## config.mk

```make
export PLATFORM = asap7
export DESIGN_NAME = controlador_frequencia_contador
export DESIGN_NICKNAME = d
export VERILOG_FILES = /design/src/rtl/controlador_frequencia_contador.sv
export SDC_FILE = /design/constraint.sdc
export NUM_CORES = 1
export LEC_CHECK = 0
export ABC_AREA = 1
export CAP_MARGIN = 10
export CORE_MARGIN = 1
export CORE_UTILIZATION = 40
export CORNER = BC
export CTS_BUF_LIST = BUFx4_ASAP7_75t_R
export DETAILED_ROUTE_END_ITERATION = 10
export DONT_BUFFER_PORTS = 1
export GPL_ROUTABILITY_DRIVEN = 0
export PLACE_DENSITY = 0.56
export SLEW_MARGIN = 30
export SYNTH_ARGS = -nofsm -noshare
export SYNTH_HDL_FRONTEND = slang
export SYNTH_SLANG_ARGS = --single-unit
```

## constraint.sdc

```tcl
# times in ps, capacitances in fF
create_clock -name clock_inicial -period 252 [get_ports clock_inicial]
set_input_delay 25.2 -clock clock_inicial [delete_from_list [all_inputs] [get_ports clock_inicial]]
set_output_delay 25.2 -clock clock_inicial [all_outputs]
set_load 2 [all_outputs]
```

## src/rtl/controlador_frequencia_contador.sv

```systemverilog
// controlador_frequencia_contador
// Sequencer for the variable-frequency 4-bit count path. Divides the board clock
// to one of four tick rates, owns the count value S, and supports start/pause and
// an automatic mode that steps to the next rate each time the count wraps.
module controlador_frequencia_contador #(
  parameter int unsigned DIV_0    = 50_000_000,
  parameter int unsigned DIV_1    = 25_000_000,
  parameter int unsigned DIV_2    = 12_500_000,
  parameter int unsigned DIV_3    = 6_250_000,
  parameter int unsigned LARG_DIV = 26,
  parameter int unsigned LIMITE   = 15
) (
  input  logic       clock_inicial,
  input  logic       reset,
  input  logic       iniciar,
  input  logic       pausar,
  input  logic       modo_auto,
  input  logic       chave_A,
  input  logic       chave_B,
  output logic [3:0] S,
  output logic [1:0] selecao,
  output logic       pulso_contagem,
  output logic       fim_ciclo,
  output logic [1:0] estado
);

  typedef enum logic [1:0] {
    OCIOSO   = 2'b00,
    CONTANDO = 2'b01,
    PAUSADO  = 2'b10,
    TROCA    = 2'b11
  } estado_t;

  localparam logic [LARG_DIV-1:0] FIM_0 = LARG_DIV'(DIV_0 - 1);
  localparam logic [LARG_DIV-1:0] FIM_1 = LARG_DIV'(DIV_1 - 1);
  localparam logic [LARG_DIV-1:0] FIM_2 = LARG_DIV'(DIV_2 - 1);
  localparam logic [LARG_DIV-1:0] FIM_3 = LARG_DIV'(DIV_3 - 1);
  localparam logic [3:0]          LIMITE_S = 4'(LIMITE);

  estado_t             estado_atual;
  estado_t             estado_prox;
  logic                iniciar_r;
  logic                iniciar_ant;
  logic                pausar_r;
  logic                pausar_ant;
  logic                modo_r;
  logic [1:0]          chave_r;
  logic [1:0]          sel_auto;
  logic [1:0]          sel_alvo;
  logic [1:0]          sel_prox;
  logic                iniciar_borda;
  logic                pausar_borda;
  logic                troca_necessaria;
  logic [LARG_DIV-1:0] prescaler;
  logic [LARG_DIV-1:0] prescaler_prox;
  logic [LARG_DIV-1:0] div_fim;
  logic [3:0]          s_prox;
  logic                pulso_prox;
  logic                fim_prox;

  // Register the control inputs; reset preloads both stages so a held input gives no edge
  always_ff @(posedge clock_inicial) begin
    if (reset) begin
      iniciar_r   <= iniciar;
      iniciar_ant <= iniciar;
      pausar_r    <= pausar;
      pausar_ant  <= pausar;
      modo_r      <= modo_auto;
      chave_r     <= {chave_B, chave_A};
    end else begin
      iniciar_r   <= iniciar;
      iniciar_ant <= iniciar_r;
      pausar_r    <= pausar;
      pausar_ant  <= pausar_r;
      modo_r      <= modo_auto;
      chave_r     <= {chave_B, chave_A};
    end
  end

  assign iniciar_borda    = iniciar_r & ~iniciar_ant;
  assign pausar_borda     = pausar_r & ~pausar_ant;
  assign sel_alvo         = modo_r ? sel_auto : chave_r;
  assign troca_necessaria = (sel_alvo != selecao);
  assign estado           = estado_atual;

  // Terminal prescaler count for the rate currently in force
  always_comb begin
    div_fim = FIM_0;
    case (selecao)
      2'b00:   div_fim = FIM_0;
      2'b01:   div_fim = FIM_1;
      2'b10:   div_fim = FIM_2;
      default: div_fim = FIM_3;
    endcase
  end

  // State register
  always_ff @(posedge clock_inicial) begin
    if (reset) estado_atual <= OCIOSO;
    else       estado_atual <= estado_prox;
  end

  // Next-state logic; a pause edge always beats a start edge, and a rate change beats a tick
  always_comb begin
    estado_prox = estado_atual;
    case (estado_atual)
      OCIOSO:   if (iniciar_borda && !pausar_borda) estado_prox = CONTANDO;
      CONTANDO: begin
        if (pausar_borda)          estado_prox = PAUSADO;
        else if (troca_necessaria) estado_prox = TROCA;
      end
      PAUSADO:  if (iniciar_borda && !pausar_borda) estado_prox = CONTANDO;
      default:  estado_prox = CONTANDO;
    endcase
  end

  // Next values for prescaler, count, rate and the one-cycle pulses
  always_comb begin
    prescaler_prox = prescaler;
    s_prox         = S;
    sel_prox       = selecao;
    pulso_prox     = 1'b0;
    fim_prox       = 1'b0;
    case (estado_atual)
      OCIOSO: begin
        if (estado_prox == CONTANDO) prescaler_prox = '0;
      end
      CONTANDO: begin
        if (estado_prox == CONTANDO) begin
          if (prescaler == div_fim) begin
            prescaler_prox = '0;
            pulso_prox     = 1'b1;
            if (S == LIMITE_S) begin
              s_prox   = 4'd0;
              fim_prox = 1'b1;
            end else begin
              s_prox = S + 4'd1;
            end
          end else begin
            prescaler_prox = prescaler + 1'b1;
          end
        end
      end
      PAUSADO: begin
        prescaler_prox = prescaler;
      end
      default: begin
        prescaler_prox = '0;
        sel_prox       = sel_alvo;
      end
    endcase
  end

  // Datapath registers; the auto-mode target follows the live rate until a wrap steps it
  always_ff @(posedge clock_inicial) begin
    if (reset) begin
      prescaler      <= '0;
      S              <= 4'd0;
      selecao        <= 2'b00;
      pulso_contagem <= 1'b0;
      fim_ciclo      <= 1'b0;
      sel_auto       <= 2'b00;
    end else begin
      prescaler      <= prescaler_prox;
      S              <= s_prox;
      selecao        <= sel_prox;
      pulso_contagem <= pulso_prox;
      fim_ciclo      <= fim_prox;
      if (!modo_r)       sel_auto <= sel_prox;
      else if (fim_prox) sel_auto <= selecao + 2'd1;
    end
  end

endmodule

```

==> impl_metrics.env, run 1 <==
export IMPL_root_buffer="BUFx4"
export IMPL_synth_main_ff_cell="DFFHQNx1"
export IMPL_r2r_slack_ps=8
export IMPL_slew_headroom_pct=69.75
export IMPL_critPathLaunchType="register"
export IMPL_ys_seq_area_share_pct=29.54
export IMPL_rows=38
export IMPL_synth_top_area_share_pct=29.54
export IMPL_cts_sinks=45
export IMPL_synth_top_area_cell="DFFHQNx1"
export IMPL_htreeDepth=2
export IMPL_ant_nets=0
export IMPL_power_per_cell_area_nw_per_um2=9978
export IMPL_synth_xor_area_share_pct=4.398
export IMPL_grt_pass1_vias=2890
export IMPL_r2r_end="prescaler[23]$_SDFFE_PP0P_"
export IMPL_nets=417
export IMPL_die_area_sq_um=157.2
export IMPL_io_buffers=0
export IMPL_clk_pin_slew_ps=20
export IMPL_grt_setup_unrepaired="yes"
export IMPL_avgSynthCellArea_sq_um=0.1194
export IMPL_finalClockSkew_ps=3.026
export IMPL_netlist_area_sq_um=44.43
export IMPL_setup_worst_path_end_class="register"
export IMPL_utilization_pct=46.34
export IMPL_finalHoldViolCount=0
export IMPL_grt_max_degree=23
export IMPL_synth_net_count=379
export IMPL_crit_fanout=9
export IMPL_p_leak_nw=30.96
export IMPL_area_growth_pct=12.11
export IMPL_grt_pass1_wl_um=1391
export IMPL_grt_overflow=0
export IMPL_via_per_inst=6.189
export IMPL_drt_iter0_drc=65
export IMPL_cts_buffers=5
export IMPL_cts_tree="built"
export IMPL_whs_ps=2.491
export IMPL_ys_ff_latch=45
export IMPL_crit_start="selecao[0]$_SDFF_PP0_"
export IMPL_reg2regPathDepth=13
export IMPL_yosys_area_share_simple_pct=38.23
export IMPL_drc=0
export IMPL_diodes=0
export IMPL_setup_violations_final=0
export IMPL_core_area_sq_um=107.5
export IMPL_period_share_pct=96.68
export IMPL_crit_required_ps=283
export IMPL_outcome="completed"
export IMPL_vias=3014
export IMPL_die_width_um=12.54
export IMPL_async_reset_ff_share_pct=0
export IMPL_ys_top_cells_by_area="DFFHQNx1, NAND2x1, NOR2x1, AOI21x1, OAI21x1"
export IMPL_io_pins=17
export IMPL_min_from="chave_B"
export IMPL_wire_per_inst_um=1.760
export IMPL_post_route_min_period_ps=243.6
export IMPL_synth_compound_area_share_pct=19.56
export IMPL_arrival_ps=275
export IMPL_synth_comb_area_leader="simple AND/OR/NAND/NOR gates"
export IMPL_drt_pass1_iter_count=4
export IMPL_clock_latency_ps=44
export IMPL_ir_worst_vdd_v=0.004585
export IMPL_hold_class="in -> reg"
export IMPL_synthCells=372
export IMPL_drv_cap=0
export IMPL_fmax_mhz=4104
export IMPL_die_h_um=12.54
export IMPL_drv_slew=0
export IMPL_critPathKind="reg -> reg"
export IMPL_place_hpwl_um=665.2
export IMPL_synth_cell_types=35
export IMPL_max_slew_worst_pin_slew_ps=96.81
export IMPL_cts_buffer_depth=2
export IMPL_drive_above_1_share_pct=22.38
export IMPL_synth_warnings=1
export IMPL_synth_adder_area_share_pct=0
export IMPL_grtUsageTotal_pct=7.192
export IMPL_hold_path_endpoint="chave_r[1]$_DFF_P_"
export IMPL_whs_path_depth=3
export IMPL_drt_total_wl_um=857
export IMPL_timing_rr_start="selecao[0]$_SDFF_PP0_"
export IMPL_start_util_pct=41.33
synth_stat cells, drive strengths merged (4+ instances only):
cell type  count
AND2          11
AND3          21
AND4           5
AO21          26
AOI21         25
BUF            8
DFFHQN        45
INV           57
NAND2         61
NAND3         10
NOR2          50
NOR3           4
OAI21         20
OR3            5
XOR2          11
worst max-delay path, cell delays in order (launching register included):
cell	delay, ps
DFFHQNx1	43
BUFx6f	22
INVx11	9
NAND2x2	11
XOR2x1	21
NAND2x1	12
NOR2x1	12
NAND2x2	14
INVx2	6
NAND2x1	8
OAI21x1	12
BUFx4f	23
OR3x2	26
AOI21x1	9
report_power, final:
part | switching, W | internal, W
logic | 0.0000457 | 0.0000258
registers | 0.00000376 | 0.000271
clock network | 0.0000971 | 0.0000539
state kept, by name, summed over array words and instances (netlist names):
| name | cells |
|---|---|
| iniciar_ant | 1 |
| chave_r | 2 |
| selecao | 2 |
| prescaler | 26 |
| pausar_ant | 1 |
| estado | 2 |
| pulso_contagem | 1 |
| fim_ciclo | 1 |
| sel_auto | 2 |
| iniciar_r | 1 |
| modo_r | 1 |
| pausar_r | 1 |
| S | 4 |
how the worst max path moves through the flow:
| stage | to | slack [ps] |
|---|---|---|
| global placement | prescaler[14]$_SDFFE_PP0P_ | 8 |
| finish | prescaler[23]$_SDFFE_PP0P_ | 8 |
| floorplan | prescaler[11]$_SDFFE_PP0P_ | 4 |
| detailed placement | S[2]$_SDFFE_PP0P_ | 6 |
| CTS | S[2]$_SDFFE_PP0P_ | 5 |
| global route | prescaler[23]$_SDFFE_PP0P_ | -0.02 |
metal layers:
layer  GRT usage, %  wire length, um  share of wire, %  vias to the layer above
M1                -                -                 -                     1267
M2            17.15              377                44                     1634
M3            14.38              413                48                       96
M4            1.719               44               5.1                       17
M5            1.750               22               2.6                        0
M6                0                0                 0                        0
M7                0                0                 0                        -
area by class of cell:
cell class	count	area [sq um]
Fill cell	608	57.68
Multi-Input combinational cell	262	27.63
Sequential cell	45	13.14
Timing Repair Buffer	39	3.368
Inverter	57	2.726
Tap cell	76	2.216
Clock buffer	5	0.5103
Clock inverter	3	0.2187
logic make-up (layout without fill, tap and decap cells):
| family | Yosys count | after routing |
|---|---|---|
| AO/OA/AOI/OAI | 79 | 79 |
| XOR/XNOR | 12 | 12 |
| buffers and inverters | 65 | 104 |
| flip-flops | 45 | 45 |
| AND/OR/NAND/NOR | 171 | 171 |
layout by cell type, fill, tap and decap left out, types with 6 or more instances in the layout:
master,n
AND2x2,11
AND3x1,17
AO21x1,26
AOI21x1,25
BUFx2,17
BUFx3,18
DFFHQNx1,44
INVx1,51
NAND2x1,59
NAND3x1,10
NOR2x1,44
NOR2x2,6
OAI21x1,20
XOR2x2,9
repair_timing:
action,in CTS,in global routing
setup buffers,0,0
resized for setup,0,4
endpoints found under the hold margin,27,1
endpoints found under the setup margin,0,8
hold buffers,16,1
stage by stage:
step / power, W / std cells / setup WS, ps / setup TNS [ps] / instance area, sq um
floorplan: 0.0003398 / 372 / 4.331 / 0 / 44.43
global placement: 0.0003474 / 462 / 7.684 / 0 / 47.76
detailed placement: 0.0003473 / 462 / 6.349 / 0 / 47.76
CTS: 0.0005003 / 486 / 5.323 / 0 / 49.66
global route: 0.0005127 / 487 / -0.01882 / -0.01882 / 49.81
finish: 0.0004969 / 487 / 8.356 / 0 / 49.81
No activity file was read; power rests on OpenSTA's default activity.
==> run 2, diff against run 1 <==
CORE_UTILIZATION = 65   (was 40)
PLACE_DENSITY = 0.81   (was 0.56)
clock period = 230 ps   (was 252 ps; I/O delays follow)
==> run 2 against run 1 <==
Net effect: the flow now finishes with violations (hold timing, setup timing); via count rose by 14%; first-iteration DRC count fell by 58%; combinational power increased by 51%; global-route usage rose by 3.1 points; power up 17%; count of clock-buffer cells in the layout unchanged; worst setup slack got worse by 15 ps; core utilization up 37 points; hold slack worse by 33 ps; sequential cell count unchanged; non-clock buffer count up 55; design area rose by 12%.
==> impl_metrics.env, run 2 (same netlist as run 1, synthesis figures left out) <==
export IMPL_cts_hold_buf=32
export IMPL_drt_m2_wl_um=330
export IMPL_cts_tree="built"
export IMPL_rows=30
export IMPL_critPathKind="reg -> reg"
export IMPL_vias=3449
export IMPL_utilization_pct=83.68
export IMPL_post_route_min_period_ps=236.3
export IMPL_timing_rr_start="modo_r$_DFF_P_"
export IMPL_final_common_cell="BUFx3"
export IMPL_fmax_mhz=4231
export IMPL_drt_iter0_drc=27
export IMPL_clk_pin_slew_ps=24
export IMPL_die_area_sq_um=105.4
export IMPL_largest_reg_flops=26
export IMPL_cts_buffer_depth=2
export IMPL_via_per_inst=6.557
export IMPL_die_width_um=10.27
export IMPL_r2r_slack_ps=-6
export IMPL_largestRegisters="prescaler x26, S x4"
export IMPL_whs_ps=-30.52
export IMPL_final_cell_mix="BUFx3, INVx1, NAND2x1, DFFHQNx1, NOR2x1"
export IMPL_htreeDepth=2
export IMPL_io_buffers=0
export IMPL_drv_cap=0
export IMPL_grt_max_degree=24
export IMPL_grt_setup_unrepaired="yes"
export IMPL_finalClockSkew_ps=4.218
export IMPL_power_total_w=0.0005810
export IMPL_p_leak_nw=38.60
export IMPL_crit_start="modo_r$_DFF_P_"
export IMPL_setup_worst_path_end_class="register"
export IMPL_grtUsageTotal_pct=10.32
export IMPL_arrival_ps=273
export IMPL_hold_path_endpoint="S[2]$_SDFFE_PP0P_"
export IMPL_drive_above_1_share_pct=35.19
export IMPL_core_area_sq_um=66.48
export IMPL_cts_sinks=45
export IMPL_clock_latency_ps=45
export IMPL_whs_path_depth=1
export IMPL_finalHoldViolCount=14
export IMPL_area_growth_pct=25.24
export IMPL_start_util_pct=66.82
export IMPL_diodes=0
export IMPL_violations="hold timing, setup timing"
export IMPL_drv_slew=0
export IMPL_r2r_end="prescaler[13]$_SDFFE_PP0P_"
export IMPL_grt_overflow=0
export IMPL_max_slew_worst_pin_slew_ps=44.95
export IMPL_drc=0
export IMPL_crit_family="simple AND/OR/NAND/NOR gates"
export IMPL_setup_violations_final=17
export IMPL_place_hpwl_um=655.1
export IMPL_period_share_pct=102.8
export IMPL_wire_per_inst_um=1.743
export IMPL_cts_buffers=5
export IMPL_cp_buffers_inverters=2
export IMPL_root_buffer="BUFx4"
export IMPL_grt_pass1_vias=3154
export IMPL_drt_pass1_iter_count=3
export IMPL_drt_total_wl_um=917
export IMPL_path_common_cell="NOR2x1"
export IMPL_critPathLaunchType="register"
export IMPL_min_from="reset"
export IMPL_cp_cell_sequence="INVx3 > NOR2x1 > NOR2x1 > XOR2x2 > OAI21x1 > NAND3x1 > NOR2x2 > BUFx6f > NAND2x2 > XOR2x2 > NOR2x1"
export IMPL_route_m3_wl_um=488
export IMPL_grt_pass1_wl_um=1431
export IMPL_power_per_cell_area_nw_per_um2=10440
export IMPL_crit_required_ps=266
export IMPL_ir_worst_vdd_v=0.003395
export IMPL_crit_fanout=6
export IMPL_crit_path_top_delay_cell="DFFHQNx2"
export IMPL_slew_headroom_pct=85.95
export IMPL_m4WireLength_um=80
export IMPL_dpl_cell_area_sq_um=50.68
export IMPL_outcome="complete, but fails checks"
export IMPL_io_pins=17
export IMPL_fin_ws_ps=-6.325
export IMPL_die_h_um=10.27
export IMPL_reg2regPathDepth=11
export IMPL_slowest_delay_ps=56
export IMPL_hold_class="in -> reg"
export IMPL_ant_nets=0
export IMPL_nets=472
export IMPL_largest_register="prescaler"
export IMPL_fin_area_sq_um=55.64
## run 2: cell type report
class	count	area [sq um]
fill	276	10.85
inverter	57	2.770
tap	60	1.750
clock buffer	5	0.5103
timing repair buffer	94	8.544
sequential	45	13.14
multi-input combinational	262	28.66
clock inverter	3	0.2624
## run 2: timing repair
item	in CTS	in global routing
endpoints found under the setup margin	10	26
setup buffers	3	6
gates cloned	1	2
hold endpoints to repair	27	14
pin swaps	1	8
gates resized for setup	3	11
## run 2: per-stage QoR
step	setup TNS (ps)	instances	setup slack (ps)	hold WS, ps
after global routing	-197.2	526	-12.63	-31.89
after detailed placement	-50.71	474	-7.701	13.86
final	-59.94	526	-6.325	-30.52
after floorplan	-167.9	372	-13.48	13.80
after global placement	-16.51	474	-4.621	13.85
after CTS	-12.33	518	-2.899	-29.64
## run 2: routing by layer
| layer | part of all wire (%) | track usage, % | vias to the layer above |
|---|---|---|---|
| M7 | 0 | 0 | - |
| M6 | 0 | 0 | 0 |
| M2 | 36 | 22.77 | 1871 |
| M1 | - | - | 1376 |
| M4 | 8.7 | 1.759 | 21 |
| M3 | 53 | 22.69 | 181 |
| M5 | 2.0 | 2.298 | 0 |
## run 2: power by group
part | internal (W) | switching, W
clock network | 0.0000615 | 0.000111
registers | 0.000297 | 0.00000432
logic | 0.0000499 | 0.0000580
total | 0.000408 | 0.000173
## run 2: worst max path at each step
stage	endpoint	slack [ps]	cells past startpoint
global route	prescaler[14]$_SDFFE_PP0P_	-13	12
finish	prescaler[13]$_SDFFE_PP0P_	-6	11
floorplan	prescaler[7]$_SDFFE_PP0P_	-13	13
CTS	prescaler[1]$_SDFFE_PP0P_	-3	11
global placement	prescaler[15]$_SDFFE_PP0P_	-5	12
detailed placement	prescaler[14]$_SDFFE_PP0P_	-8	12
==> run 3, diff against run 2 <==
ABC_AREA = not set   (was 1)
==> run 3 against run 2 <==
Net effect: the flow still finishes with violations (hold timing, setup timing); critical endpoint is now prescaler[20]$_SDFFE_PP0P_; critical path depth fell by 3; via count fell by 20%; core utilization rose by 1.1 points; sequential cell count did not move; die area fell by 18%; routed wire length fell by 20%; area after synthesis fell by 22%; non-clock buffer count fell by 19; final cell count fell by 25%; first-iteration DRC count rose by 11%.
==> impl_metrics.env, run 3 <==
export IMPL_ys_ff_latch=45
export IMPL_fin_ws_ps=-13.20
export IMPL_final_common_cell="BUFx3"
export IMPL_timing_rr_start="prescaler[3]$_SDFFE_PP0P_"
export IMPL_cts_buffers=5
export IMPL_vias=2753
export IMPL_root_buffer="BUFx4"
export IMPL_arrival_ps=279
export IMPL_ant_nets=0
export IMPL_grt_pass1_vias=2542
export IMPL_ir_worst_vdd_v=0.003328
export IMPL_place_hpwl_um=464.6
export IMPL_slew_headroom_pct=76.41
export IMPL_ys_seq_area_share_pct=37.74
export IMPL_largest_reg_flops=26
export IMPL_die_h_um=9.314
export IMPL_ys_top_cells_by_area="DFFHQNx1, OR3x1, OAI21x1, AO21x1, INVx1"
export IMPL_largest_register="prescaler"
export IMPL_clock_latency_ps=43
export IMPL_critPathKind="reg -> reg"
export IMPL_routed_top_layer="M5"
export IMPL_synth_cell_types=29
export IMPL_grt_setup_unrepaired="yes"
export IMPL_die_width_um=9.314
export IMPL_netlist_area_sq_um=34.77
export IMPL_synth_top_area_share_pct=37.74
export IMPL_io_buffers=0
export IMPL_drive_above_1_share_pct=45.19
export IMPL_grtUsageTotal_pct=9.770
export IMPL_synth_net_count=280
export IMPL_synthTopCellsByCount="DFFHQNx1, INVx1, OR3x1"
export IMPL_cts_buffer_depth=2
export IMPL_min_from="reset"
export IMPL_post_route_min_period_ps=243.2
export IMPL_crit_required_ps=266
export IMPL_hold_path_endpoint="prescaler[8]$_SDFFE_PP0P_"
export IMPL_finalClockSkew_ps=3.120
export IMPL_setup_violations_final=15
export IMPL_htreeDepth=2
export IMPL_avgSynthCellArea_sq_um=0.1274
export IMPL_core_area_sq_um=50.80
export IMPL_hold_class="in -> reg"
export IMPL_synth_most_common_cell="DFFHQNx1"
export IMPL_violations="hold timing, setup timing"
export IMPL_grt_max_degree=20
export IMPL_dp_cells=359
export IMPL_route_m3_wl_um=387
export IMPL_nets=349
export IMPL_die_area_sq_um=86.75
export IMPL_finalHoldViolCount=2
export IMPL_cts_sinks=45
export IMPL_drv_slew=0
export IMPL_drv_cap=0
export IMPL_outcome="complete, but fails checks"
export IMPL_diodes=0
export IMPL_m4WireLength_um=79
export IMPL_critPathLaunchType="register"
export IMPL_drt_m2_wl_um=242
export IMPL_r2r_end="prescaler[20]$_SDFFE_PP0P_"
export IMPL_utilization_pct=84.76
export IMPL_max_slew_worst_pin_slew_ps=75.48
export IMPL_reg2regPathDepth=8
export IMPL_grt_pass1_wl_um=1095
export IMPL_rows=26
export IMPL_whs_ps=-0.5270
export IMPL_synth_main_ff_cell="DFFHQNx1"
export IMPL_drt_iter0_drc=30
export IMPL_area_growth_pct=23.82
export IMPL_drc=0
export IMPL_fmax_mhz=4112
export IMPL_wire_per_inst_um=1.858
export IMPL_synth_top_area_cell="DFFHQNx1"
export IMPL_cts_tree="built"
export IMPL_period_share_pct=105.7
export IMPL_drt_pass1_iter_count=4
export IMPL_fill_cells=214
export IMPL_async_reset_ff_share_pct=0
export IMPL_drt_total_wl_um=734
export IMPL_power_per_cell_area_nw_per_um2=12350
export IMPL_io_pins=17
export IMPL_clk_pin_slew_ps=19
export IMPL_setup_worst_path_end_class="register"
export IMPL_stdcell_count=395
export IMPL_r2r_slack_ps=-13
export IMPL_p_leak_nw=30.80
export IMPL_crit_fanout=12
export IMPL_synthCells=273
export IMPL_via_per_inst=6.970
export IMPL_final_cell_mix="BUFx3, DFFHQNx1, INVx1, OR3x1, BUFx2"
export IMPL_power_total_w=0.0005316
export IMPL_grt_overflow=0
export IMPL_synth_warnings=1
export IMPL_start_util_pct=68.45
export IMPL_whs_path_depth=2
export IMPL_largestRegisters="prescaler x26, S x4"
## run 3: worst max-delay path by stage
stage / startpoint / to / slack, ps / cells after the start
after floorplan: prescaler[0]$_SDFFE_PP0P_ / prescaler[25]$_SDFFE_PP0P_ / -38 / 8
after global placement: prescaler[1]$_SDFFE_PP0P_ / prescaler[16]$_SDFFE_PP0P_ / -33 / 8
after detailed placement: prescaler[1]$_SDFFE_PP0P_ / prescaler[16]$_SDFFE_PP0P_ / -36 / 8
after CTS: prescaler[0]$_SDFFE_PP0P_ / prescaler[20]$_SDFFE_PP0P_ / -11 / 8
after global routing: prescaler[3]$_SDFFE_PP0P_ / prescaler[16]$_SDFFE_PP0P_ / -18 / 8
final: prescaler[3]$_SDFFE_PP0P_ / prescaler[20]$_SDFFE_PP0P_ / -13 / 8
## run 3: layout make-up
cell class / count / area (sq um) / area share (%)
Multi-Input combinational cell: 180 / 19.46 / 45.21
Inverter: 35 / 1.589 / 3.691
Tap cell: 52 / 1.516 / 3.522
Clock buffer: 6 / 0.6124 / 1.422
Timing Repair Buffer: 75 / 6.605 / 15.34
Clock inverter: 2 / 0.1166 / 0.2709
Sequential cell: 45 / 13.15 / 30.55
## run 3: repair_timing
item / in CTS / in global routing
cloned: 0 / 2
endpoints found under the setup margin: 24 / 21
hold buffers: 16 / 0
endpoints found under the hold margin: 17 / 0
resized for setup: 4 / 6
pin swaps: 10 / 10
setup buffers: 4 / 6
## run 3: logic make-up (layout without fill, tap and decap cells)
| family | Yosys count | count (layout) | synth area share (%) |
|---|---|---|---|
| AOI/OAI and AO/OA | 71 | 71 | 24.11 |
| xor gates and xnor gates | 8 | 8 | 3.690 |
| buffers and inverters | 48 | 118 | 7.547 |
| DFF | 45 | 45 | 37.74 |
| and+or+nand+nor | 101 | 101 | 26.92 |
## run 3: power by group
group          internal, W  switching, W
sequential        0.000297    0.00000307
combinational    0.0000347     0.0000356
clock            0.0000654     0.0000962
total             0.000397      0.000135
## run 3: routing by layer
| layer | vias to the layer above | GRT usage (%) |
|---|---|---|
| M4 | 29 | 2.625 |
| M1 | 1087 | - |
| M5 | 0 | 2.594 |
| M2 | 1455 | 20.34 |
| M3 | 182 | 21.57 |
| M7 | - | 0 |
| M6 | 0 | 0 |
## run 3: through the flow
stage	hold slack [ps]	TNS, ps	setup slack [ps]	instance area, sq um
final	-0.5270	-107.5	-13.20	43.05
after global routing	0.7275	-187.3	-18.39	43.05
after CTS	0.4111	-77.54	-11.09	42.25
after detailed placement	13.85	-471.6	-35.93	39.79
after global placement	13.84	-399.6	-32.99	39.79
after floorplan	13.80	-425.2	-38.46	35.08
## run 3: worst max-delay path, stage by stage, from the launching register on
cell	delay (ps)
DFFHQNx1	44
OR4x1	29
OR3x1	24
OR2x2	19
OR5x1	33
OR4x1	31
BUFx6f	18
XNOR2x2	22
AND2x2	14
